Note: the PDK is modified. The flow below ran on IHP SG13G2 with a modified .lib file, in which the cells' delays, pin capacitances and power were randomly rescaled. The results are therefore not those of the original IHP SG13G2. The other PDK files (.lef, .gds, wire RC) are unchanged.

[src/rtl/sine_deltas_cordic.sv]
// sine_deltas_cordic: 32-bit phase increment -> Q31 unit rotation {cos, sin} for the GXSM sine oscillator.
// Latency: M_AXIS_DELTAS_tvalid rises N_ITER+2 clocks after the accepting S handshake (one CORDIC stage per clock).
// Backpressure: S_tready low while busy; result held in DONE until M_tready (sticky valid when SINE_DELTAS_HOLD_EN).
//
// Ports:
//   aclk, areset                      clock (125 MHz), asynchronous active-high reset
//   S_AXIS_PHASE_tdata/tvalid/tready  phase increment, unsigned, 2^32 == 2*pi
//   M_AXIS_DELTAS_tdata/tvalid/tready [63:32] cos(dphi) Q31, [31:0] sin(dphi) Q31
//
// Optional macro SINE_DELTAS_HOLD_EN: tvalid becomes sticky after the first result,
// M_tready is ignored and DONE lasts a single cycle.
module sine_deltas_cordic #(
    parameter int N_ITER = 31,   // micro-rotations, 16..31
    parameter int GUARD  = 2     // extra integer bits in the x/y datapath
) (
    input  logic        aclk,
    input  logic        areset,
    input  logic [31:0] S_AXIS_PHASE_tdata,
    input  logic        S_AXIS_PHASE_tvalid,
    output logic        S_AXIS_PHASE_tready,
    output logic [63:0] M_AXIS_DELTAS_tdata,
    output logic        M_AXIS_DELTAS_tvalid,
    input  logic        M_AXIS_DELTAS_tready
);

    localparam int W = 32 + GUARD;

    // CORDIC gain compensation 0.6072529350 * 2^31, preloaded into x so no
    // post-scaling multiplier is needed.
    localparam logic signed [W-1:0] K_INIT   = W'(32'sd1304065748);
    localparam logic signed [W-1:0] SAT_POS  = {{(GUARD + 1){1'b0}}, {31{1'b1}}};
    localparam logic signed [W-1:0] SAT_NEG  = -SAT_POS;
    localparam logic [4:0]          ITER_LAST = 5'(N_ITER - 1);
    localparam logic [63:0]         IDENTITY = {32'h7FFF_FFFF, 32'h0000_0000};

    typedef enum logic [1:0] {
        IDLE = 2'd0,
        FOLD = 2'd1,
        ITER = 2'd2,
        DONE = 2'd3
    } state_t;

    state_t              state_q;
    state_t              state_d;

    logic [31:0]         phase_q;
    logic                neg_q;
    logic signed [W-1:0] x_q;
    logic signed [W-1:0] y_q;
    logic signed [31:0]  z_q;
    logic [4:0]          iter_q;
    logic [63:0]         tdata_q;
    logic                tvalid_q;

    // atan(2^-i) in phase units (2^32 == 2*pi), rounded.
    function automatic logic [31:0] atan_rom(input logic [4:0] idx);
        case (idx)
            5'd0:    atan_rom = 32'h2000_0000;
            5'd1:    atan_rom = 32'h12E4_051E;
            5'd2:    atan_rom = 32'h09FB_385B;
            5'd3:    atan_rom = 32'h0511_11D4;
            5'd4:    atan_rom = 32'h028B_0D43;
            5'd5:    atan_rom = 32'h0145_D7E1;
            5'd6:    atan_rom = 32'h00A2_F61E;
            5'd7:    atan_rom = 32'h0051_7C55;
            5'd8:    atan_rom = 32'h0028_BE53;
            5'd9:    atan_rom = 32'h0014_5F2F;
            5'd10:   atan_rom = 32'h000A_2F98;
            5'd11:   atan_rom = 32'h0005_17CC;
            5'd12:   atan_rom = 32'h0002_8BE6;
            5'd13:   atan_rom = 32'h0001_45F3;
            5'd14:   atan_rom = 32'h0000_A2FA;
            5'd15:   atan_rom = 32'h0000_517D;
            5'd16:   atan_rom = 32'h0000_28BE;
            5'd17:   atan_rom = 32'h0000_145F;
            5'd18:   atan_rom = 32'h0000_0A30;
            5'd19:   atan_rom = 32'h0000_0518;
            5'd20:   atan_rom = 32'h0000_028C;
            5'd21:   atan_rom = 32'h0000_0146;
            5'd22:   atan_rom = 32'h0000_00A3;
            5'd23:   atan_rom = 32'h0000_0051;
            5'd24:   atan_rom = 32'h0000_0029;
            5'd25:   atan_rom = 32'h0000_0014;
            5'd26:   atan_rom = 32'h0000_000A;
            5'd27:   atan_rom = 32'h0000_0005;
            5'd28:   atan_rom = 32'h0000_0003;
            5'd29:   atan_rom = 32'h0000_0001;
            5'd30:   atan_rom = 32'h0000_0001;
            default: atan_rom = 32'h0000_0000;
        endcase
    endfunction

    // Symmetric clamp: -2^31 is never produced so the oscillator's
    // complex multiply stays symmetric around zero.
    function automatic logic [31:0] sat_q31(input logic signed [W-1:0] v);
        if (v > SAT_POS) begin
            sat_q31 = 32'h7FFF_FFFF;
        end else if (v < SAT_NEG) begin
            sat_q31 = 32'h8000_0001;
        end else begin
            sat_q31 = v[31:0];
        end
    endfunction

    // Quadrant fold: phases in (pi/2, 3pi/2) are rotated by pi and the
    // result negated, leaving |z| <= pi/2 inside the CORDIC convergence range.
    logic                fold_neg;
    logic signed [31:0]  z_fold;
    logic signed [W-1:0] x_sh;
    logic signed [W-1:0] y_sh;
    logic signed [31:0]  atan_i;
    logic                rot_pos;
    logic signed [W-1:0] x_fin;
    logic signed [W-1:0] y_fin;

    assign fold_neg = phase_q[31] ^ phase_q[30];
    assign z_fold   = fold_neg ? $signed(phase_q - 32'h8000_0000) : $signed(phase_q);
    assign x_sh     = x_q >>> iter_q;
    assign y_sh     = y_q >>> iter_q;
    assign atan_i   = $signed(atan_rom(iter_q));
    assign rot_pos  = ~z_q[31];
    assign x_fin    = neg_q ? -x_q : x_q;
    assign y_fin    = neg_q ? -y_q : y_q;

    // State register
    always_ff @(posedge aclk or posedge areset) begin
        if (areset) begin
            state_q <= IDLE;
        end else begin
            state_q <= state_d;
        end
    end

    // Next-state logic
    always_comb begin
        state_d = state_q;
        case (state_q)
            IDLE: begin
                if (S_AXIS_PHASE_tvalid) begin
                    state_d = FOLD;
                end
            end
            FOLD: begin
                state_d = ITER;
            end
            ITER: begin
                if (iter_q == ITER_LAST) begin
                    state_d = DONE;
                end
            end
            DONE: begin
`ifdef SINE_DELTAS_HOLD_EN
                state_d = IDLE;
`else
                // First DONE cycle loads the result; leave only after the
                // registered valid has been accepted.
                if (tvalid_q && M_AXIS_DELTAS_tready) begin
                    state_d = IDLE;
                end
`endif
            end
            default: begin
                state_d = IDLE;
            end
        endcase
    end

    // Datapath and output registers
    always_ff @(posedge aclk or posedge areset) begin
        if (areset) begin
            phase_q  <= '0;
            neg_q    <= 1'b0;
            x_q      <= '0;
            y_q      <= '0;
            z_q      <= '0;
            iter_q   <= '0;
            tdata_q  <= IDENTITY;
            tvalid_q <= 1'b0;
        end else begin
            case (state_q)
                IDLE: begin
                    if (S_AXIS_PHASE_tvalid) begin
                        phase_q <= S_AXIS_PHASE_tdata;
                    end
                end
                FOLD: begin
                    z_q    <= z_fold;
                    neg_q  <= fold_neg;
                    x_q    <= K_INIT;
                    y_q    <= '0;
                    iter_q <= '0;
                end
                ITER: begin
                    if (rot_pos) begin
                        x_q <= x_q - y_sh;
                        y_q <= y_q + x_sh;
                        z_q <= z_q - atan_i;
                    end else begin
                        x_q <= x_q + y_sh;
                        y_q <= y_q - x_sh;
                        z_q <= z_q + atan_i;
                    end
                    iter_q <= iter_q + 5'd1;
                end
                DONE: begin
`ifdef SINE_DELTAS_HOLD_EN
                    tdata_q  <= {sat_q31(x_fin), sat_q31(y_fin)};
                    tvalid_q <= 1'b1;
`else
                    if (!tvalid_q) begin
                        tdata_q  <= {sat_q31(x_fin), sat_q31(y_fin)};
                        tvalid_q <= 1'b1;
                    end else if (M_AXIS_DELTAS_tready) begin
                        tvalid_q <= 1'b0;
                    end
`endif
                end
                default: begin
                end
            endcase
        end
    end

    // Gated with areset so no phase word is taken while reset is held.
    assign S_AXIS_PHASE_tready  = (state_q == IDLE) && !areset;
    assign M_AXIS_DELTAS_tdata  = tdata_q;
    assign M_AXIS_DELTAS_tvalid = tvalid_q;

endmodule

[config.mk]
export PLATFORM = ihp-sg13g2
export DESIGN_NAME = sine_deltas_cordic
export DESIGN_NICKNAME = d
export VERILOG_FILES = /design/src/rtl/sine_deltas_cordic.sv
export SDC_FILE = /design/constraint.sdc
export NUM_CORES = 1
export LEC_CHECK = 0
export BUFFER_PORTS_ARGS = -buffer_cell sg13g2_buf_2
export CORE_MARGIN = 20
export CORE_UTILIZATION = 46
export DETAILED_ROUTE_END_ITERATION = 6
export LIB_FILES = /design/modified/sg13g2_stdcell_typ_1p20V_25C.lib
export PLACE_DENSITY = 0.69
export SYNTH_ARGS = -nofsm -noshare
export SYNTH_HDL_FRONTEND = slang
export SYNTH_SLANG_ARGS = --single-unit
[constraint.sdc]
create_clock -name aclk -period 8 [get_ports aclk]
set_clock_uncertainty 0.15 [all_clocks]
set_input_delay 0 -clock aclk [delete_from_list [all_inputs] [get_ports aclk]]
set_output_delay 0 -clock aclk [all_outputs]
set_load 0.02 [all_outputs]
[ihp-sg13g2_excerpts/config.mk]
# Some lines of ihp-sg13g2/config.mk
# A value set with ?= is a default, which the design's own settings replace.
export DONT_USE_CELLS += \
sg13g2_lgcp_1 \
sg13g2_sighold \
sg13g2_slgcp_1 \
sg13g2_dfrbp_2
export MIN_ROUTING_LAYER    ?= Metal2
export MAX_ROUTING_LAYER    ?= Metal5
[ihp-sg13g2_excerpts/tech.lef]
# Some lines of ihp-sg13g2/lef/sg13g2_tech.lef
LAYER Metal1
  TYPE ROUTING ;
  DIRECTION HORIZONTAL ;
  PITCH 0.42 ;
  WIDTH 0.16 ;
END Metal1
LAYER Metal2
  TYPE ROUTING ;
  DIRECTION VERTICAL ;
  PITCH 0.48 ;
  WIDTH 0.20 ;
END Metal2
LAYER Metal3
  TYPE ROUTING ;
  DIRECTION HORIZONTAL ;
  PITCH 0.42 ;
  WIDTH 0.20 ;
END Metal3
LAYER Metal4
  TYPE ROUTING ;
  DIRECTION VERTICAL ;
  PITCH 0.48 ;
  WIDTH 0.20 ;
END Metal4
LAYER Metal5
  TYPE ROUTING ;
  DIRECTION HORIZONTAL ;
  PITCH 0.42 ;
  WIDTH 0.20 ;
END Metal5
# Some lines of ihp-sg13g2/lef/sg13g2_stdcell.lef
SITE CoreSite
  CLASS CORE ;
  SIZE 0.48 BY 3.78 ;
END CoreSite
[ihp-sg13g2_excerpts/setRC.tcl]
# Some lines of ihp-sg13g2/setRC.tcl
# kohm/um and pF/um, for estimates until the routed wires are extracted.
set_layer_rc -layer Metal2 -resistance 2.53519E-03 -capacitance 1.69121E-04
set_layer_rc -layer Metal3 -resistance 1.54329E-03 -capacitance 1.82832E-04
set_layer_rc -layer Metal4 -resistance 6.31424E-04 -capacitance 1.66454E-04
set_layer_rc -layer Metal5 -resistance 6.84051E-04 -capacitance 8.57431E-05
set_wire_rc -signal -resistance 2.07259E-03 -capacitance 1.73072E-04
set_wire_rc -clock -resistance 2.48603E-03 -capacitance 1.44812E-04
[ihp-sg13g2_excerpts/modified/cells.lib]
/* modified .lib (not the original values) */
/* An excerpt, not the whole library; the values are the modified ones that the flow read. Cells:
   for some kinds of gate, the type with the most total area after synthesis of the first run. Some
   cells of the worst setup path after synthesis of the first run are included. Delay tables are
   given for some arcs of that path, cut to the rows and columns near its slews and loads. Of an
   arc's conditions, only those that set its delay on the path are kept. Further tables are
   examples, with their first few index points only. Other cells, attributes and tables are omitted.
   */
/* /design/modified/sg13g2_stdcell_typ_1p20V_25C.lib (modified) */
library (sg13g2_stdcell_typ_1p20V_25C) {
  delay_model : table_lookup;
  capacitive_load_unit (1,pf);
  leakage_power_unit : "1pW";
  time_unit : "1ns";
  voltage_unit : "1V";
  nom_voltage : 1.2;
  power_lut_template (POWER_7x7ds1) {
    variable_1 : input_transition_time;
    variable_2 : total_output_net_capacitance;
  }
  lu_table_template (TIMING_DELAY_7x7ds1) {
    variable_1 : input_net_transition;
    variable_2 : total_output_net_capacitance;
  }
  power_lut_template (passive_POWER_7x1ds1) {
    variable_1 : input_transition_time;
  }
  cell (sg13g2_a21o_1) {
    area : 12.7008;
    pin (X) {
      direction : "output";
      function : "((A1*A2)+B1)";
      max_capacitance : 0.3;
      timing () {
        related_pin : "B1";
        timing_sense : positive_unate;
        timing_type : combinational;
        when : "(A1 * !A2)";
        cell_fall (TIMING_DELAY_7x7ds1) {
          index_1 ("0.0186, 0.0966");
          index_2 ("0.001, 0.0234");
          values ( \
            "0.101858, 0.174871", \
            "0.138482, 0.211915" \
          );
        }
      }
    }
    pin (A1) {
      direction : "input";
      capacitance : 0.00282628;
    }
    pin (A2) {
      direction : "input";
      capacitance : 0.00291963;
    }
    pin (B1) {
      direction : "input";
      capacitance : 0.0027369;
    }
  }
  cell (sg13g2_a21oi_1) {
    area : 9.072;
    cell_leakage_power : 42.3565;
    pin (Y) {
      direction : "output";
      function : "!((A1*A2)+B1)";
      max_capacitance : 0.3;
    }
    pin (A1) {
      direction : "input";
      capacitance : 0.00313448;
    }
    pin (A2) {
      direction : "input";
      capacitance : 0.00317147;
    }
    pin (B1) {
      direction : "input";
      capacitance : 0.00299342;
    }
  }
  cell (sg13g2_and2_1) {
    area : 9.072;
    cell_leakage_power : 72.9333;
    pin (X) {
      direction : "output";
      function : "(A*B)";
      max_capacitance : 0.3;
      timing () {
        related_pin : "B";
        timing_sense : positive_unate;
        timing_type : combinational;
        cell_fall (TIMING_DELAY_7x7ds1) {
          index_1 ("0.0186, 0.0966");
          index_2 ("0.001, 0.0234");
          values ( \
            "0.0804927, 0.154534", \
            "0.127549, 0.203072" \
          );
        }
      }
    }
    pin (A) {
      direction : "input";
      capacitance : 0.00221203;
    }
    pin (B) {
      direction : "input";
      capacitance : 0.00220642;
    }
  }
  cell (sg13g2_buf_1) {
    area : 7.2576;
    cell_leakage_power : 40.8173;
    pin (X) {
      direction : "output";
      function : "A";
      max_capacitance : 0.3;
    }
    pin (A) {
      direction : "input";
      capacitance : 0.00205968;
    }
  }
  cell (sg13g2_buf_2) {
    area : 9.072;
    pin (X) {
      direction : "output";
      function : "A";
      max_capacitance : 0.6;
      timing () {
        related_pin : "A";
        timing_sense : positive_unate;
        timing_type : combinational;
        cell_fall (TIMING_DELAY_7x7ds1) {
          index_1 ("0.0186, 0.0966, 0.174");
          index_2 ("0.001, 0.0468");
          values ( \
            "0.0634896, 0.127471", \
            "0.101222, 0.166555", \
            "0.126029, 0.193343" \
          );
        }
      }
    }
    pin (A) {
      direction : "input";
      capacitance : 0.00238353;
    }
  }
  cell (sg13g2_dfrbpq_1) {
    area : 48.9888;
    cell_leakage_power : 193.996;
    pin (Q) {
      direction : "output";
      function : "IQ";
      max_capacitance : 0.3;
      timing () {
        related_pin : "CLK";
        timing_sense : non_unate;
        timing_type : rising_edge;
        cell_rise (TIMING_DELAY_7x7ds1) {
          index_1 ("0.0186, 0.0966");
          index_2 ("0.001, 0.0234");
          values ( \
            "0.15006, 0.212694", \
            "0.186128, 0.249314" \
          );
        }
      }
    }
    pin (CLK) {
      direction : "input";
      capacitance : 0.00243732;
      internal_power () {
        rise_power (passive_POWER_7x1ds1) {
          index_1 ("0.0186, 0.0966, 0.174");
          values ( \
            "0.0145818, 0.0140719, 0.0141067" \
          );
        }
      }
    }
    pin (D) {
      direction : "input";
      capacitance : 0.00124927;
    }
    pin (RESET_B) {
      direction : "input";
      capacitance : 0.00447626;
    }
    ff (IQ,IQN) {
      clear : "RESET_B'";
      clocked_on : "CLK";
      next_state : "D";
    }
  }
  cell (sg13g2_inv_1) {
    area : 5.4432;
    cell_leakage_power : 47.8824;
    pin (Y) {
      direction : "output";
      function : "!(A)";
      max_capacitance : 0.3;
      timing () {
        related_pin : "A";
        timing_sense : negative_unate;
        timing_type : combinational;
        cell_rise (TIMING_DELAY_7x7ds1) {
          index_1 ("0.0186, 0.0966");
          index_2 ("0.001, 0.0234");
          values ( \
            "0.0248833, 0.102725", \
            "0.0481984, 0.154129" \
          );
        }
      }
    }
    pin (A) {
      direction : "input";
      capacitance : 0.00206456;
    }
  }
  cell (sg13g2_mux4_1) {
    area : 38.1024;
    cell_leakage_power : 167.391;
    pin (X) {
      direction : "output";
      function : "(A0*(!S0*!S1))+(A1*(S0*!S1))+(A2*(!S0*S1))+(A3*(S0*S1))";
      max_capacitance : 0.3;
      timing () {
        related_pin : "S0";
        timing_sense : negative_unate;
        timing_type : combinational;
        when : "(A2 * !A3 * S1)";
        cell_fall (TIMING_DELAY_7x7ds1) {
          index_1 ("0.0186, 0.0966, 0.174");
          index_2 ("0.001, 0.0234");
          values ( \
            "0.144178, 0.204076", \
            "0.173477, 0.233271", \
            "0.192167, 0.251896" \
          );
        }
      }
      internal_power () {
        related_pin : "S1";
        rise_power (POWER_7x7ds1) {
          index_1 ("0.0186, 0.0966, 0.174");
          index_2 ("0.001, 0.0234");
          values ( \
            "0.00736211, 0.00765831", \
            "0.00765257, 0.00801135", \
            "0.0079218, 0.00819316" \
          );
        }
      }
    }
    pin (A0) {
      direction : "input";
      capacitance : 0.00233722;
    }
    pin (A1) {
      direction : "input";
      capacitance : 0.00231818;
    }
    pin (A2) {
      direction : "input";
      capacitance : 0.00233608;
    }
    pin (A3) {
      direction : "input";
      capacitance : 0.00238796;
    }
    pin (S0) {
      direction : "input";
      capacitance : 0.00692898;
    }
    pin (S1) {
      direction : "input";
      capacitance : 0.00421516;
    }
  }
  cell (sg13g2_nand2_1) {
    area : 7.2576;
    cell_leakage_power : 61.7467;
    pin (Y) {
      direction : "output";
      function : "!(A*B)";
      max_capacitance : 0.3;
    }
    pin (A) {
      direction : "input";
      capacitance : 0.00202015;
    }
    pin (B) {
      direction : "input";
      capacitance : 0.00208468;
    }
  }
  cell (sg13g2_nand4_1) {
    area : 10.8864;
    pin (Y) {
      direction : "output";
      function : "!(A*B*C*D)";
      max_capacitance : 0.3;
      timing () {
        related_pin : "B";
        timing_sense : negative_unate;
        timing_type : combinational;
        cell_fall (TIMING_DELAY_7x7ds1) {
          index_1 ("0.0186, 0.0966");
          index_2 ("0.001, 0.0234");
          values ( \
            "0.101849, 0.356353", \
            "0.138859, 0.402152" \
          );
        }
      }
    }
    pin (A) {
      direction : "input";
      capacitance : 0.00200972;
    }
    pin (B) {
      direction : "input";
      capacitance : 0.00210724;
    }
    pin (C) {
      direction : "input";
      capacitance : 0.00212035;
    }
    pin (D) {
      direction : "input";
      capacitance : 0.00209954;
    }
  }
  cell (sg13g2_nor2_1) {
    area : 7.2576;
    cell_leakage_power : 43.9495;
    pin (Y) {
      direction : "output";
      function : "!(A+B)";
      max_capacitance : 0.3;
    }
    pin (A) {
      direction : "input";
      capacitance : 0.00273661;
    }
    pin (B) {
      direction : "input";
      capacitance : 0.00262715;
    }
  }
  cell (sg13g2_nor2b_1) {
    area : 9.072;
    pin (Y) {
      direction : "output";
      function : "!(A+!B_N)";
      max_capacitance : 0.3;
      timing () {
        related_pin : "B_N";
        timing_sense : positive_unate;
        timing_type : combinational;
        cell_fall (TIMING_DELAY_7x7ds1) {
          index_1 ("0.0186, 0.0966");
          index_2 ("0.001, 0.0234");
          values ( \
            "0.0571608, 0.109531", \
            "0.0895541, 0.14307" \
          );
        }
      }
    }
    pin (A) {
      direction : "input";
      capacitance : 0.00263113;
    }
    pin (B_N) {
      direction : "input";
      capacitance : 0.00203934;
    }
  }
  cell (sg13g2_o21ai_1) {
    area : 9.072;
    cell_leakage_power : 48.1232;
    pin (Y) {
      direction : "output";
      function : "!((A1+A2)*B1)";
      max_capacitance : 0.3;
      timing () {
        related_pin : "A2";
        timing_sense : negative_unate;
        timing_type : combinational;
        cell_rise (TIMING_DELAY_7x7ds1) {
          index_1 ("0.0186, 0.0966, 0.174");
          index_2 ("0.001, 0.0234, 0.039");
          values ( \
            "0.046787, 0.173091, 0.258989", \
            "0.0703179, 0.201594, 0.287773", \
            "0.0868336, 0.229436, 0.315966" \
          );
        }
      }
      internal_power () {
        related_pin : "B1";
        rise_power (POWER_7x7ds1) {
          index_1 ("0.0186, 0.0966, 0.174");
          index_2 ("0.001, 0.0234, 0.039");
          values ( \
            "0.00176066, 0.00229458, 0.00228666", \
            "0.00160122, 0.0020492, 0.00208971", \
            "0.00175537, 0.00189881, 0.00204057" \
          );
        }
      }
    }
    pin (A1) {
      direction : "input";
      capacitance : 0.00286582;
    }
    pin (A2) {
      direction : "input";
      capacitance : 0.00283951;
    }
    pin (B1) {
      direction : "input";
      capacitance : 0.00272819;
    }
  }
  cell (sg13g2_or2_1) {
    area : 9.072;
    cell_leakage_power : 81.5754;
    pin (X) {
      direction : "output";
      function : "(A+B)";
      max_capacitance : 0.3;
    }
    pin (A) {
      direction : "input";
      capacitance : 0.00185156;
    }
    pin (B) {
      direction : "input";
      capacitance : 0.00172284;
    }
  }
  cell (sg13g2_or3_1) {
    area : 12.7008;
    pin (X) {
      direction : "output";
      function : "(A+B+C)";
      max_capacitance : 0.3;
      timing () {
        related_pin : "A";
        timing_sense : positive_unate;
        timing_type : combinational;
        cell_rise (TIMING_DELAY_7x7ds1) {
          index_1 ("0.0186, 0.0966, 0.174");
          index_2 ("0.001, 0.0234, 0.039");
          values ( \
            "0.0697209, 0.142773, 0.18998", \
            "0.113877, 0.187355, 0.234519", \
            "0.143898, 0.218555, 0.265678" \
          );
        }
      }
    }
    pin (A) {
      direction : "input";
      capacitance : 0.00194567;
    }
    pin (B) {
      direction : "input";
      capacitance : 0.00189572;
    }
    pin (C) {
      direction : "input";
      capacitance : 0.00180231;
    }
  }
  cell (sg13g2_xnor2_1) {
    area : 14.5152;
    cell_leakage_power : 111.017;
    pin (Y) {
      direction : "output";
      function : "!(A^B)";
      max_capacitance : 0.3;
      timing () {
        related_pin : "A";
        timing_sense : non_unate;
        timing_type : combinational;
        cell_fall (TIMING_DELAY_7x7ds1) {
          index_1 ("0.0186, 0.0966");
          index_2 ("0.001, 0.0234");
          values ( \
            "0.044569, 0.132209", \
            "0.070984, 0.16609" \
          );
        }
      }
    }
    pin (A) {
      direction : "input";
      capacitance : 0.0059591;
    }
    pin (B) {
      direction : "input";
      capacitance : 0.00539361;
    }
  }
}
# results with the modified .lib
Use of the excerpt's cells after synthesis of the first run
Instances and area: dfrbpq_1 (number 205, area 10042.7 um^2); o21ai_1 (number 416, area 3774.0 um^2); mux4_1 (number 98, area 3734.0 um^2); a21oi_1 (number 307, area 2785.1 um^2); xnor2_1 (number 174, area 2525.6 um^2); nand2_1 (number 340, area 2467.6 um^2); nor2_1 (number 341, area 2474.8 um^2); buf_1 (number 265, area 1923.3 um^2); buf_2 (number 145, area 1315.4 um^2); and2_1 (number 89, area 807.4 um^2); inv_1 (number 147, area 800.2 um^2); a21o_1 (number 61, area 774.7 um^2); nor2b_1 (number 44, area 399.2 um^2); or2_1 (number 44, area 399.2 um^2); nand4_1 (number 31, area 337.5 um^2); or3_1 (number 15, area 190.5 um^2); types not in the excerpt (25) (number 883, area 11983.0 um^2); total (number 3605, area 46734.2 um^2).

Cell delays on the worst setup path before layout of the first run
Ideal clock, no wire load.

Kind: reg-to-reg. Clock arrival at the launching flip-flop: 0.0000 ns.

Arc by arc: dfrbpq_1 (pins CLK->Q, edges rise->rise, input transition 0.0000 ns, load capacitance 0.0079 pF, arc delay 0.1608 ns); buf_8 (pins A->X, edges rise->rise, input transition 0.0420 ns, load capacitance 0.0357 pF, arc delay 0.0841 ns); buf_16 (pins A->X, edges rise->rise, input transition 0.0334 ns, load capacitance 0.0616 pF, arc delay 0.0782 ns); mux4_1 (pins S0->X, edges rise->fall, input transition 0.0310 ns, load capacitance 0.0023 pF, arc delay 0.1524 ns); buf_2 (pins A->X, edges fall->fall, input transition 0.0270 ns, load capacitance 0.0136 pF, arc delay 0.0852 ns); mux4_1 (pins A2->X, edges fall->fall, input transition 0.0355 ns, load capacitance 0.0043 pF, arc delay 0.1397 ns); and2_1 (pins B->X, edges fall->fall, input transition 0.0315 ns, load capacitance 0.0056 pF, arc delay 0.1035 ns); a21o_1 (pins B1->X, edges fall->fall, input transition 0.0380 ns, load capacitance 0.0023 pF, arc delay 0.1153 ns); buf_2 (pins A->X, edges fall->fall, input transition 0.0292 ns, load capacitance 0.0221 pF, arc delay 0.0982 ns); nor4_2 (pins A->Y, edges fall->rise, input transition 0.0483 ns, load capacitance 0.0079 pF, arc delay 0.1576 ns); buf_8 (pins A->X, edges rise->rise, input transition 0.1299 ns, load capacitance 0.0247 pF, arc delay 0.1183 ns); nand4_1 (pins B->Y, edges rise->fall, input transition 0.0322 ns, load capacitance 0.0023 pF, arc delay 0.1236 ns); (+14 left out); buf_4 (pins A->X, edges fall->fall, input transition 0.0432 ns, load capacitance 0.0144 pF, arc delay 0.0870 ns); a221oi_1 (pins C1->Y, edges fall->rise, input transition 0.0281 ns, load capacitance 0.0020 pF, arc delay 0.0807 ns); or3_1 (pins A->X, edges rise->rise, input transition 0.1113 ns, load capacitance 0.0035 pF, arc delay 0.1278 ns); buf_4 (pins A->X, edges rise->rise, input transition 0.0318 ns, load capacitance 0.0139 pF, arc delay 0.0921 ns); o21ai_1 (pins A1->Y, edges rise->fall, input transition 0.0332 ns, load capacitance 0.0032 pF, arc delay 0.0488 ns); buf_4 (pins A->X, edges fall->fall, input transition 0.0326 ns, load capacitance 0.0162 pF, arc delay 0.0829 ns); nor2b_1 (pins B_N->Y, edges fall->fall, input transition 0.0290 ns, load capacitance 0.0029 pF, arc delay 0.0659 ns); a221oi_1 (pins C1->Y, edges fall->rise, input transition 0.0238 ns, load capacitance 0.0127 pF, arc delay 0.1695 ns); nor2_1 (pins A->Y, edges rise->fall, input transition 0.2555 ns, load capacitance 0.0027 pF, arc delay 0.0828 ns); o21ai_1 (pins A2->Y, edges fall->rise, input transition 0.0571 ns, load capacitance 0.0060 pF, arc delay 0.0871 ns); xnor2_1 (pins A->Y, edges rise->fall, input transition 0.0798 ns, load capacitance 0.0031 pF, arc delay 0.0740 ns); a221oi_1 (pins B2->Y, edges fall->rise, input transition 0.0406 ns, load capacitance 0.0012 pF, arc delay 0.1329 ns).

Arrival: 4.2443 ns. Required time: 7.7145 ns. Path slack: 3.4702 ns.

# results with the modified .lib
==> impl.org, run 1 <==
** Status
- Status :: complete, no violations

** Floorplanning
- Number of ports placed on the die boundary :: 102
- DIE WIDTH :: 359 µm
- The initial utilization of the core area, before any placement, comes to 46.8%.
- The die covers 129000 µm².
- Core Region :: 99800 µm²
- Site Rows :: 83
- In this run the vertical extent of the chip is 359 µm.
- For this floorplan the total number of well-tap instances is 0.

** Layout
- Total number of nets in the final design :: 3695
- Once layout is complete, the utilization of the core stands at 47.1%.
- In the final layout, the share of cells above drive strength 1 is 5.19%.
- Synthesis-to-layout area growth :: 0.668%
- 0 antenna diodes ended up in the layout.
- After filler insertion, the fill cell instance count of the layout stands at 6159.
- Post-layout instance count excluding filler cells :: 3660

** CTS
- In this run the clock root is driven by a sg13g2_buf_16.
- Total CTS buffers :: 31
- TritonCTS clock tree :: built
- In this run the number of H-tree levels came out at 2.
- Clock sink total :: 205
- After clock tree synthesis, the clock-pin slew on the worst setup and hold paths is 0.03 ns.
- Clock latency on the worst-skew pair, taken at its later pin, is 0.27 ns.
- Clock tree buffer depth :: 3

** Global route
- Initial antenna violation count :: 0
- Global routing finished with a remaining overflow of 0.
- Entering global routing, the biggest net connects 9 pins.
- Global-route wire length before repair :: 164 mm
- Global Route Usage Sum :: 10.6%
- Number of global-route vias before repair :: 24.3k

** Critical path
- The worst setup path is captured at a flip-flop.
- Peak per-stage delay on the critical path :: 0.68 ns
- Worst r2r dst :: x_q[33]
- Worst-case reg-to-reg path depth :: 30
- The worst setup path is of the reg -> reg kind.
- At the worst endpoint, the arrival time is 6.43 ns.
- In this run the critical register-to-register path is launched from iter_q[1].
- Of all nets on the critical path, the largest fanout is 8.
- Worst path most repeated cell :: sg13g2_buf_1
- The worst register-to-register path has a setup slack of 1.59 ns.
- For the worst setup path, the data required time is 8.01 ns.
- Slowest CP cell :: sg13g2_nor4_1
- Launching element type of the critical path :: flip-flop

** STA
- Max-fanout violation count :: 0
- Share of the cycle needed by the critical path after routing :: 80.2%
- Fin. max-slew vios :: 0
- Tightest slew margin relative to the limit :: 66.1%
- Unrepaired setup endpoints after global routing :: no
- Slew at the pin with the worst max-slew slack :: 0.850 ns
- Highest clock rate :: 0.156 GHz
- Setup Total Neg Slack :: 0 ns
- The count of final hold-check violations is 0.
- # setup viols final :: 0
- Time the final worst path needs with I/O delays and setup :: 6.41 ns

** Logic synthesis
- The average instance in the mapped netlist occupies 13.0 µm².
- Sequential cells were found to cover 21.5% of the synthesized design area.
- By area the synthesized netlist is led by sg13g2_dfrbpq_1 21%, sg13g2_o21ai_1 8.1%, sg13g2_mux4_1 8.0%, sg13g2_a21oi_1 6.0%, sg13g2_xnor2_1 5.4%.
- Gate count after technology mapping :: 3605
- In this run, synthesis produced a sequential element count of 205.
- Mapped Nets :: 3641
- Post-synthesis cell area :: 46700 µm²
- Syn. warnings :: 1
- Of the post-synthesis cell area, the dominant cell type holds 21.5%.
- The largest total area in the synthesized netlist belongs to sg13g2_dfrbpq_1.
- In this run, distinct cell masters in the synthesized netlist total 41.

** Place
- # port buffers :: 101
- Detailed placement finished with a half-perimeter wire length of 86.3 mm.
- Placer Congestion :: 0.573
- Including well taps, the total number of placed cells is 3587.

** Flow run
- Across the run, the number of max-cap violations was 0.

** Drt
- Routed length per instance :: 29.3 µm
- The routed layout has 25.5k vias.
- Count of unresolved DRC violations after routing :: 0
- Detailed-router iteration count before antenna repair :: 5
- For this block, the routed nets add up to 107 mm of wire.
- The count of nets left with antenna violations once routing finished came out at 0.
- Count of routing violations after the opening detailed-route iteration :: 1829
- Routed vias/inst :: 6.98

** Worst hold path
- The worst hold path belongs to the class in -> reg.
- Min-Delay Startpoint :: S_AXIS_PHASE_tdata[5]
- The worst hold path was traced through 3 stages.
- The worst hold path terminates at phase_q[5].
==> worst max path at each step <==
| stage | from | to | slack, ns |
|---|---|---|---|
| after floorplan | iter_q[1] | y_q[33] | 3.47 |
| after global placement | iter_q[1] | y_q[33] | 1.94 |
| after detailed placement | iter_q[1] | x_q[33] | 1.74 |
| after global routing | iter_q[1] | y_q[33] | 0.91 |
| final | iter_q[1] | x_q[33] | 1.59 |
| after CTS | iter_q[1] | y_q[33] | 1.72 |
==> cells by family after synthesis <==
group                     share of synthesized area (%)
xor gates and xnor gates                           7.42
and+or+nand+nor                                    24.2
buffers and inverters                              14.2
DFF                                                21.5
AOI/OAI and AO/OA                                  19.4
muxes                                              13.3
==> routing by layer <==
| metal | vias up | track usage (%) | wire, µm |
|---|---|---|---|
| Metal1 | 12600 | - | - |
| Metal2 | 11700 | 25.8 | 51400 |
| Metal3 | 1142 | 16.8 | 47200 |
| Metal4 | 35 | 0.652 | 8480 |
| Metal5 | - | 0 | 221 |
==> critical path: cells and delay by family, from the launching register on <==
kind / cells / cell delay (ns)
xor+xnor: 1 / 0.11
flops: 1 / 0.28
buf+inv: 5 / 1.14
simple gates: 15 / 3.34
compound gates: 7 / 1.02
mux: 2 / 0.23
==> metrics by stage <==
stage	hold WS (ns)	area (µm²)	worst slack [ns]
after floorplan	-0.0961	46700	3.47
after global placement	0.0158	44900	1.94
after detailed placement	0.0172	44900	1.74
after CTS	0.0652	47000	1.72
after global routing	0.0664	47000	0.909
final	0.119	47000	1.59
==> synth_stat cells <==
cell type / number
sg13g2_a21o_1: 61
sg13g2_a21o_2: 1
sg13g2_a21oi_1: 307
sg13g2_a21oi_2: 2
sg13g2_a221oi_1: 58
sg13g2_a22oi_1: 77
sg13g2_and2_1: 89
sg13g2_and3_1: 15
sg13g2_and4_1: 10
sg13g2_buf_1: 265
sg13g2_buf_16: 12
sg13g2_buf_2: 145
sg13g2_buf_4: 70
sg13g2_buf_8: 41
sg13g2_dfrbpq_1: 205
sg13g2_inv_1: 147
sg13g2_inv_2: 9
sg13g2_inv_4: 1
sg13g2_mux2_1: 136
sg13g2_mux4_1: 98
sg13g2_nand2_1: 340
sg13g2_nand2_2: 12
sg13g2_nand2b_1: 61
sg13g2_nand2b_2: 3
sg13g2_nand3_1: 105
sg13g2_nand3b_1: 30
sg13g2_nand4_1: 31
sg13g2_nor2_1: 341
sg13g2_nor2_2: 11
sg13g2_nor2b_1: 44
sg13g2_nor2b_2: 5
sg13g2_nor3_1: 110
sg13g2_nor3_2: 5
sg13g2_nor4_1: 26
sg13g2_nor4_2: 6
sg13g2_o21ai_1: 416
sg13g2_or2_1: 44
sg13g2_or3_1: 15
sg13g2_or4_1: 12
sg13g2_xnor2_1: 174
sg13g2_xor2_1: 65
==> flip-flops by register name, indices dropped and copies added (netlist names) <==
name	cells
M_AXIS_DELTAS_tdata	64
x_q	34
y_q	34
phase_q	32
z_q	32
iter_q	5
state_q	2
M_AXIS_DELTAS_tvalid	1
neg_q	1
==> area by class of cell <==
cell class                      count  area (µm²)  area share (%)
Clock buffer                       34        1520            3.23
Inverter                          157         876            1.86
Multi-Input combinational cell   2710       30100            63.9
Sequential cell                   205       10000            21.3
Timing Repair Buffer              554        4560            9.69
==> placed cells by master (no fill, tap or decap), drive strengths merged, types with 31 or more instances in the layout <==
cell,synthesis,routed
nor2,352,352
nand3,105,105
buf,533,549
nor4,32,32
dfrbpq,205,205
nand4,31,31
xor2,65,65
a221oi,58,58
mux4,98,98
nand2,352,352
or2,44,44
a22oi,77,77
nor3,115,115
inv,157,157
dlygate4sd3,0,39
xnor2,174,174
a21oi,309,309
a21o,62,62
nand2b,64,64
nor2b,49,49
mux2,136,136
and2,89,89
o21ai,416,416
==> timing repair <==
item	4_1_cts	5_1_grt
hold buffers	39	0
resized for setup	0	0
endpoints found under the hold margin	38	0
setup buffers	0	0
Power of run 1 is not shown: default switching activity piles up to over one toggle a cycle in this logic, so the estimate is an artifact.
==> run 2: changes to the inputs <==
==> constraint.sdc (replaced) <==
create_clock -name aclk -period 6.4 [get_ports aclk]
set_clock_uncertainty 0.15 [all_clocks]
set_input_delay 0 -clock aclk [delete_from_list [all_inputs] [get_ports aclk]]
set_output_delay 0 -clock aclk [all_outputs]
set_load 0.02 [all_outputs]
# results with the modified .lib
==> impl.org, run 2 (synthesis gave the netlist of run 1 again) <==
** STA
- The final-layout setup total negative slack was 0 ns (unchanged).
- # setup viols final :: 0 (unchanged)
- Setup repair after global routing left no endpoint under its margin.
- Tightest slew margin relative to the limit :: 71.5% (+5.4 points)
- Fin. max-slew vios :: 0 (unchanged)
- Time the final worst path needs with I/O delays and setup :: 5.93 ns (-0.486 ns)
- The count of final hold-check violations was 0 (unchanged).
- Final Hold Slack :: 0.123 ns (+0.00448 ns)
- The post-layout worst setup margin was 0.471 ns (-1.11 ns).
- The final cycle utilization of the critical path came to 92.6% (+12 points).
- The upper clock frequency limit was 0.169 GHz (+8.2%).
- Slew at the pin with the worst max-slew slack :: 0.714 ns (-0.136 ns)
- Max-fanout violation count :: 0 (unchanged)

** Floorplanning
- Die outline area :: 129000 µm² (unchanged)
- The starting density of the core was 46.8% (unchanged).
- Number of ports placed on the die boundary :: 102 (unchanged)
- The height of the die was 359 µm (unchanged).
- The total number of tap cells was 0 (unchanged).
- The placeable core area was 99800 µm² (unchanged).
- Site Rows :: 83 (unchanged)
- The width of the chip was 359 µm (unchanged).

** Layout
- Synthesis-to-layout area growth :: 0.912%
- Post-layout instance count excluding filler cells :: 3673 (+0.36%)
- Share of final-layout standard cells stronger than drive strength 1 :: 5.34% (+0.14 points)
- In the layout the commonest cells are 420 x sg13g2_buf_1, 416 x sg13g2_o21ai_1, 341 x sg13g2_nor2_1.
- The net total in the final layout is 3708 (+0.35%).
- Antenna cells :: 0 (unchanged)
- Flip-flop count of the largest register after layout :: 64 (unchanged)
- Leaving out fill and tap cells, the most frequent cell in the layout is sg13g2_buf_1.

** Drt
- Routed vias/inst :: 6.94 (-0.50%)
- After detailed routing, no signal wire sits above Metal5.
- The routed wire length on Metal4 came to 7.05 mm (-17%).
- The post-detailed-routing wire length is 107 mm (-0.24%).
- The detail-routed net length per standard cell came to 29.1 µm (-0.59%).
- Amount of wire on Metal3 after detailed routing :: 46.4 mm (-1.7%)
- Count of unresolved DRC violations after routing :: 0 (unchanged)
- The routed length on Metal2 was 53.4 mm (+3.9%).
- Count of routing violations after the opening detailed-route iteration :: 1704 (-6.8%)
- Detailed-router iteration count before antenna repair :: 5 (unchanged)
- DR vias :: 25.5k (-0.14%)
- The post-detailed-route count of antenna-violating nets was 0 (unchanged).

** Critical path
- Category of cells accounting for the largest share of critical-path delay :: simple AND/OR/NAND/NOR gates
- WS Path Type :: reg -> reg
- Crit path capture type :: flip-flop
- The biggest fanout along the worst timing path was 8 (unchanged).
- Required time of the critical path :: 6.41 ns (-1.60 ns)
- Launching element type of the critical path :: flip-flop
- The buffers plus inverters on the worst setup path came to 4 (-1).
- Worst path most repeated cell :: sg13g2_nor3_1
- The arrival time at the worst endpoint was 5.94 ns (-0.49 ns).
- The slowest stage of the critical path is the sg13g2_nor4_1 cell.
- The largest stage delay on the critical path was 0.55 ns (-0.13 ns).

** CTS
- The post-CTS setup buffer count is 0 (unchanged).
- The tree is rooted in a sg13g2_buf_16.
- The number of levels the H-tree was split into came to 2 (unchanged).
- Clock sink total :: 205 (unchanged)
- Clock Pin Slew Worst Setup and Hold Paths :: 0.03 ns (about the same)
- The buffer depth of the longest clock path came to 3 (unchanged).
- TritonCTS clock tree :: built
- Clock network latency to the later pin of the worst-skew pair :: 0.27 ns (about the same)
- The clock buffer count from CTS was 31 (unchanged).

** Global route
- Leftover overflow at the end of global routing :: 0 (unchanged)
- Number of global-route vias before repair :: 24.0k (-1.2%)
- Global Route Usage Sum :: 10.5% (-0.031 points)
- The largest net degree at the start of global routing is 9 (unchanged).
- Global-route wire length before repair :: 164 mm (-0.18%)
- The number of antenna violations at the first check in global routing came to 0 (unchanged).

** Place
- The weighted congestion reported at the end of routability-driven placement came to 0.542 (-5.4%).
- HPWL Detailed :: 86.6 mm (+0.29%)
- Number of placed instances with taps included :: 3599 (+0.33%)
- # port buffers :: 101 (unchanged)
- The post-placement setup slack is 0.693 ns (-1.05 ns).

** Status
- Status :: complete, no violations

** Worst hold path
- The path class of the tightest hold or removal check is in -> reg.

** Flow run
- Number of max-capacitance violations reported :: 0 (unchanged)
run 2: cell count changes in the layout (fill, tap and decap cells not counted), sizes merged:
cell         delta
buf            +12
dlygate4sd3     +1
run 2: layer usage:
metal   track usage (%)  up-vias
Metal5                0        -
Metal4            0.422       20
Metal3             16.5      978
Metal2             26.1    11800
Metal1                -    12700
run 2: worst paths after layout:
check | from | endpoint | slack [ns] | cells after the start
worst max-delay path | iter_q[0] | x_q[33] | 0.47 | 29
worst min-delay path | S_AXIS_PHASE_tdata[2] | phase_q[2] | 0.12 | 3
worst max register to register | iter_q[0] | x_q[33] | 0.47 | 29
worst min register to register | M_AXIS_DELTAS_tdata[43] | M_AXIS_DELTAS_tdata[43] | 0.12 | 2
max in group asynchronous | areset | x_q[1] | 4.24 | 8
min in group asynchronous | areset | phase_q[3] | 0.38 | 3
run 2: timing repair:
action	4_1_cts	5_1_grt
endpoints found under the hold margin	40	0
hold buffers	40	0
gates resized for setup	0	0
run 2: cell type report:
cell class / instances / area, µm²
Timing Repair Buffer: 567 / 4670
Multi-Input combinational cell: 2710 / 30100
Inverter: 157 / 876
Sequential cell: 205 / 10000
Clock buffer: 34 / 1520
Fill cell: 6150 / 52700
run 2: stage by stage:
| stage | util, % | instance area (µm²) |
|---|---|---|
| floorplan | - | 46700 |
| global placement | 45.1 | 45000 |
| detailed placement | 45.1 | 45000 |
| CTS | 47.2 | 47200 |
| global route | 47.2 | 47200 |
| finish | 47.2 | 47200 |
run 2: tightest hold or removal path: cells and delay by family:
kind                   cells  cell delay [ns]
multiplexers               1             0.06
buffers and inverters      2             0.43
Power of run 2 is left out for the same reason.
==> run 3: changes to the inputs <==
==> constraint.sdc (replaced) <==
create_clock -name aclk -period 7.4 [get_ports aclk]
set_clock_uncertainty 0.15 [all_clocks]
set_input_delay 0 -clock aclk [delete_from_list [all_inputs] [get_ports aclk]]
set_output_delay 0 -clock aclk [all_outputs]
set_load 0.02 [all_outputs]
# results with the modified .lib
==> impl.org, run 3 (synthesis gave the netlist of run 1 again) <==
** Drt
- The total number of vias came to 25.7k (+0.89%).
- Count of routing violations after the opening detailed-route iteration :: 1959 (+15%)
- Count of unresolved DRC violations after routing :: 0 (unchanged)
- The post-detailed-routing wire length came to 109 mm (+1.8%).
- Detailed-router iteration count before antenna repair :: 5 (unchanged)
- The via density per instance was 7.02 (+1.2%).
- Routed length per instance :: 29.7 µm (+2.1%)
- Remaining number of nets flagged by the antenna check after routing :: 0 (unchanged)

** Global route
- The number of antenna violations at the first check in global routing was 0 (unchanged).
- The number of global-route vias before repair was 24.4k (+1.5%).
- Global-route wire length before repair :: 167 mm (+1.9%)
- Leftover overflow at the end of global routing :: 0 (unchanged)
- The largest net degree at the start of global routing was 9 (unchanged).
- Global Route Usage Sum :: 10.8% (+0.22 points)

** Layout
- Synthesis-to-layout area growth :: 0.742%
- The net total in the final layout came to 3698 (-0.27%).
- The flip-flop count of the largest register after layout is 64 (unchanged).
- Antenna cells :: 0 (unchanged)
- Commonest cells after routing, fill and taps aside :: 416 x sg13g2_o21ai_1, 414 x sg13g2_buf_1, 341 x sg13g2_nor2_1
- The share of post-route cells with drive strength above 1 is 5.24% (-0.095 points).
- Most common cell after layout, fill and taps aside :: sg13g2_o21ai_1
- The utilization after layout is 47.2% (-0.080 points).

** CTS
- Total CTS buffers :: 31 (unchanged)
- The clock latency of the later-clocked register in the worst-skew pair is 0.28 ns (about the same).
- TritonCTS built the clock tree.
- Clock tree buffer depth :: 3 (unchanged)
- Clock Pin Slew Worst Setup and Hold Paths :: 0.03 ns (about the same)
- The post-cts sizing count was 0 (unchanged).
- Number of levels the H-tree was split into :: 2 (unchanged)
- Clock sink total :: 205 (unchanged)
- Hold buffer count at cts :: 40 (unchanged)
- Buffers inserted during post-CTS setup optimization :: 0 (unchanged)
- CTS root buffer :: sg13g2_buf_16

** Floorplanning
- The height of the die is 359 µm (unchanged).
- The total number of tap cells came to 0 (unchanged).
- The starting density of the core is 46.8% (unchanged).
- Site Rows :: 83 (unchanged)
- Die outline area :: 129000 µm² (unchanged)
- Core Region :: 99800 µm² (unchanged)
- The width of the chip came to 359 µm (unchanged).
- Number of ports placed on the die boundary :: 102 (unchanged)

** STA
- Share of the cycle needed by the critical path after routing :: 86.4% (-6.2 points)
- The tightest slew margin relative to the limit was 63.5% (-8.0 points).
- Time the final worst path needs with I/O delays and setup :: 6.39 ns (+0.465 ns)
- Highest clock rate :: 0.156 GHz (-7.3%)
- The final number of setup-violating endpoints was 0 (unchanged).
- Slew at the pin with the worst max-slew slack :: 0.916 ns (+0.201 ns)
- The final-layout setup total negative slack was 0 ns (unchanged).
- Max-fanout violation count :: 0 (unchanged)
- Unrepaired setup endpoints after global routing :: no
- The count of final hold-check violations is 0 (unchanged).
- Fin. max-slew vios :: 0 (unchanged)

** Place
- The HPWL after detailed placement was 86.9 mm (+0.34%).
- The number of buffers added on ports was 101 (unchanged).
- The weighted congestion reported at the end of routability-driven placement is 0.567 (+4.8%).

** Critical path
- The biggest fanout along the worst timing path came to 8 (unchanged).
- Required time of the critical path :: 7.39 ns (+0.98 ns)
- STA classifies the critical path endpoint as a flip-flop.
- Peak per-stage delay on the critical path :: 0.62 ns (+0.07 ns)
- The worst setup path is launched from a flip-flop.
- For this design, the slowest cell found on the critical path is sg13g2_nand4_1.
- By instance count, the cell type seen most on the critical path is sg13g2_a221oi_1.
- The critical path is of the reg -> reg type.
- Crit path DAT :: 6.39 ns (+0.45 ns)

** Status
- Status :: complete, no violations

** Flow run
- The number of max-cap violations is 0 (unchanged).

** Worst hold path
- The path class of the tightest hold or removal check is reg -> reg.
## run 3: cell count changes in the layout (fill, tap and decap cells not counted), sizes merged
cell  previous run  this run
buf            561       551
## run 3: area by class of cell
cell class	count	area, µm²
Timing Repair Buffer	557	4590
Sequential cell	205	10000
Multi-Input combinational cell	2710	30100
Fill cell	6166	52800
Inverter	157	876
Clock buffer	34	1520
## run 3: worst paths after layout
kind / endpoint / slack [ns] / cells past startpoint / from
hold / removal: M_AXIS_DELTAS_tdata[50] / 0.12 / 2 / M_AXIS_DELTAS_tdata[50]
setup / recovery: y_q[33] / 1.01 / 29 / iter_q[1]
min in group asynchronous: phase_q[3] / 0.28 / 3 / areset
max in group asynchronous: M_AXIS_DELTAS_tdata[36] / 4.94 / 10 / areset
setup reg to reg: y_q[33] / 1.01 / 29 / iter_q[1]
hold reg to reg: M_AXIS_DELTAS_tdata[50] / 0.12 / 2 / M_AXIS_DELTAS_tdata[50]
## run 3: per-layer routing
metal,GRT usage [%],wire length [µm]
Metal5,0.0746,363
Metal4,0.442,9190
Metal3,16.9,47700
Metal2,26.5,51700
## run 3: critical path, delay by kind of cell, from the launching register on
| kind | cells | cell delay (ns) |
|---|---|---|
| muxes | 2 | 0.33 |
| and+or+nand+nor | 12 | 2.67 |
| xor gates and xnor gates | 1 | 0.08 |
| buffers and inverters | 5 | 1.17 |
| DFF | 1 | 0.30 |
| AOI/OAI and AO/OA | 9 | 1.55 |
## run 3: through the flow
step	area [µm²]	hold WS [ns]	setup WS [ns]	std cells
4_1_cts	47100	0.0597	1.17	3663
5_1_grt	47100	0.0745	0.418	3663
6_report	47100	0.120	1.01	3663
2_1_floorplan	46700	-0.0961	2.87	3605
3_3_place_gp	44900	0.0159	1.37	3589
3_5_place_dp	44900	0.0171	1.20	3589
Power of run 3 is left out for the same reason.
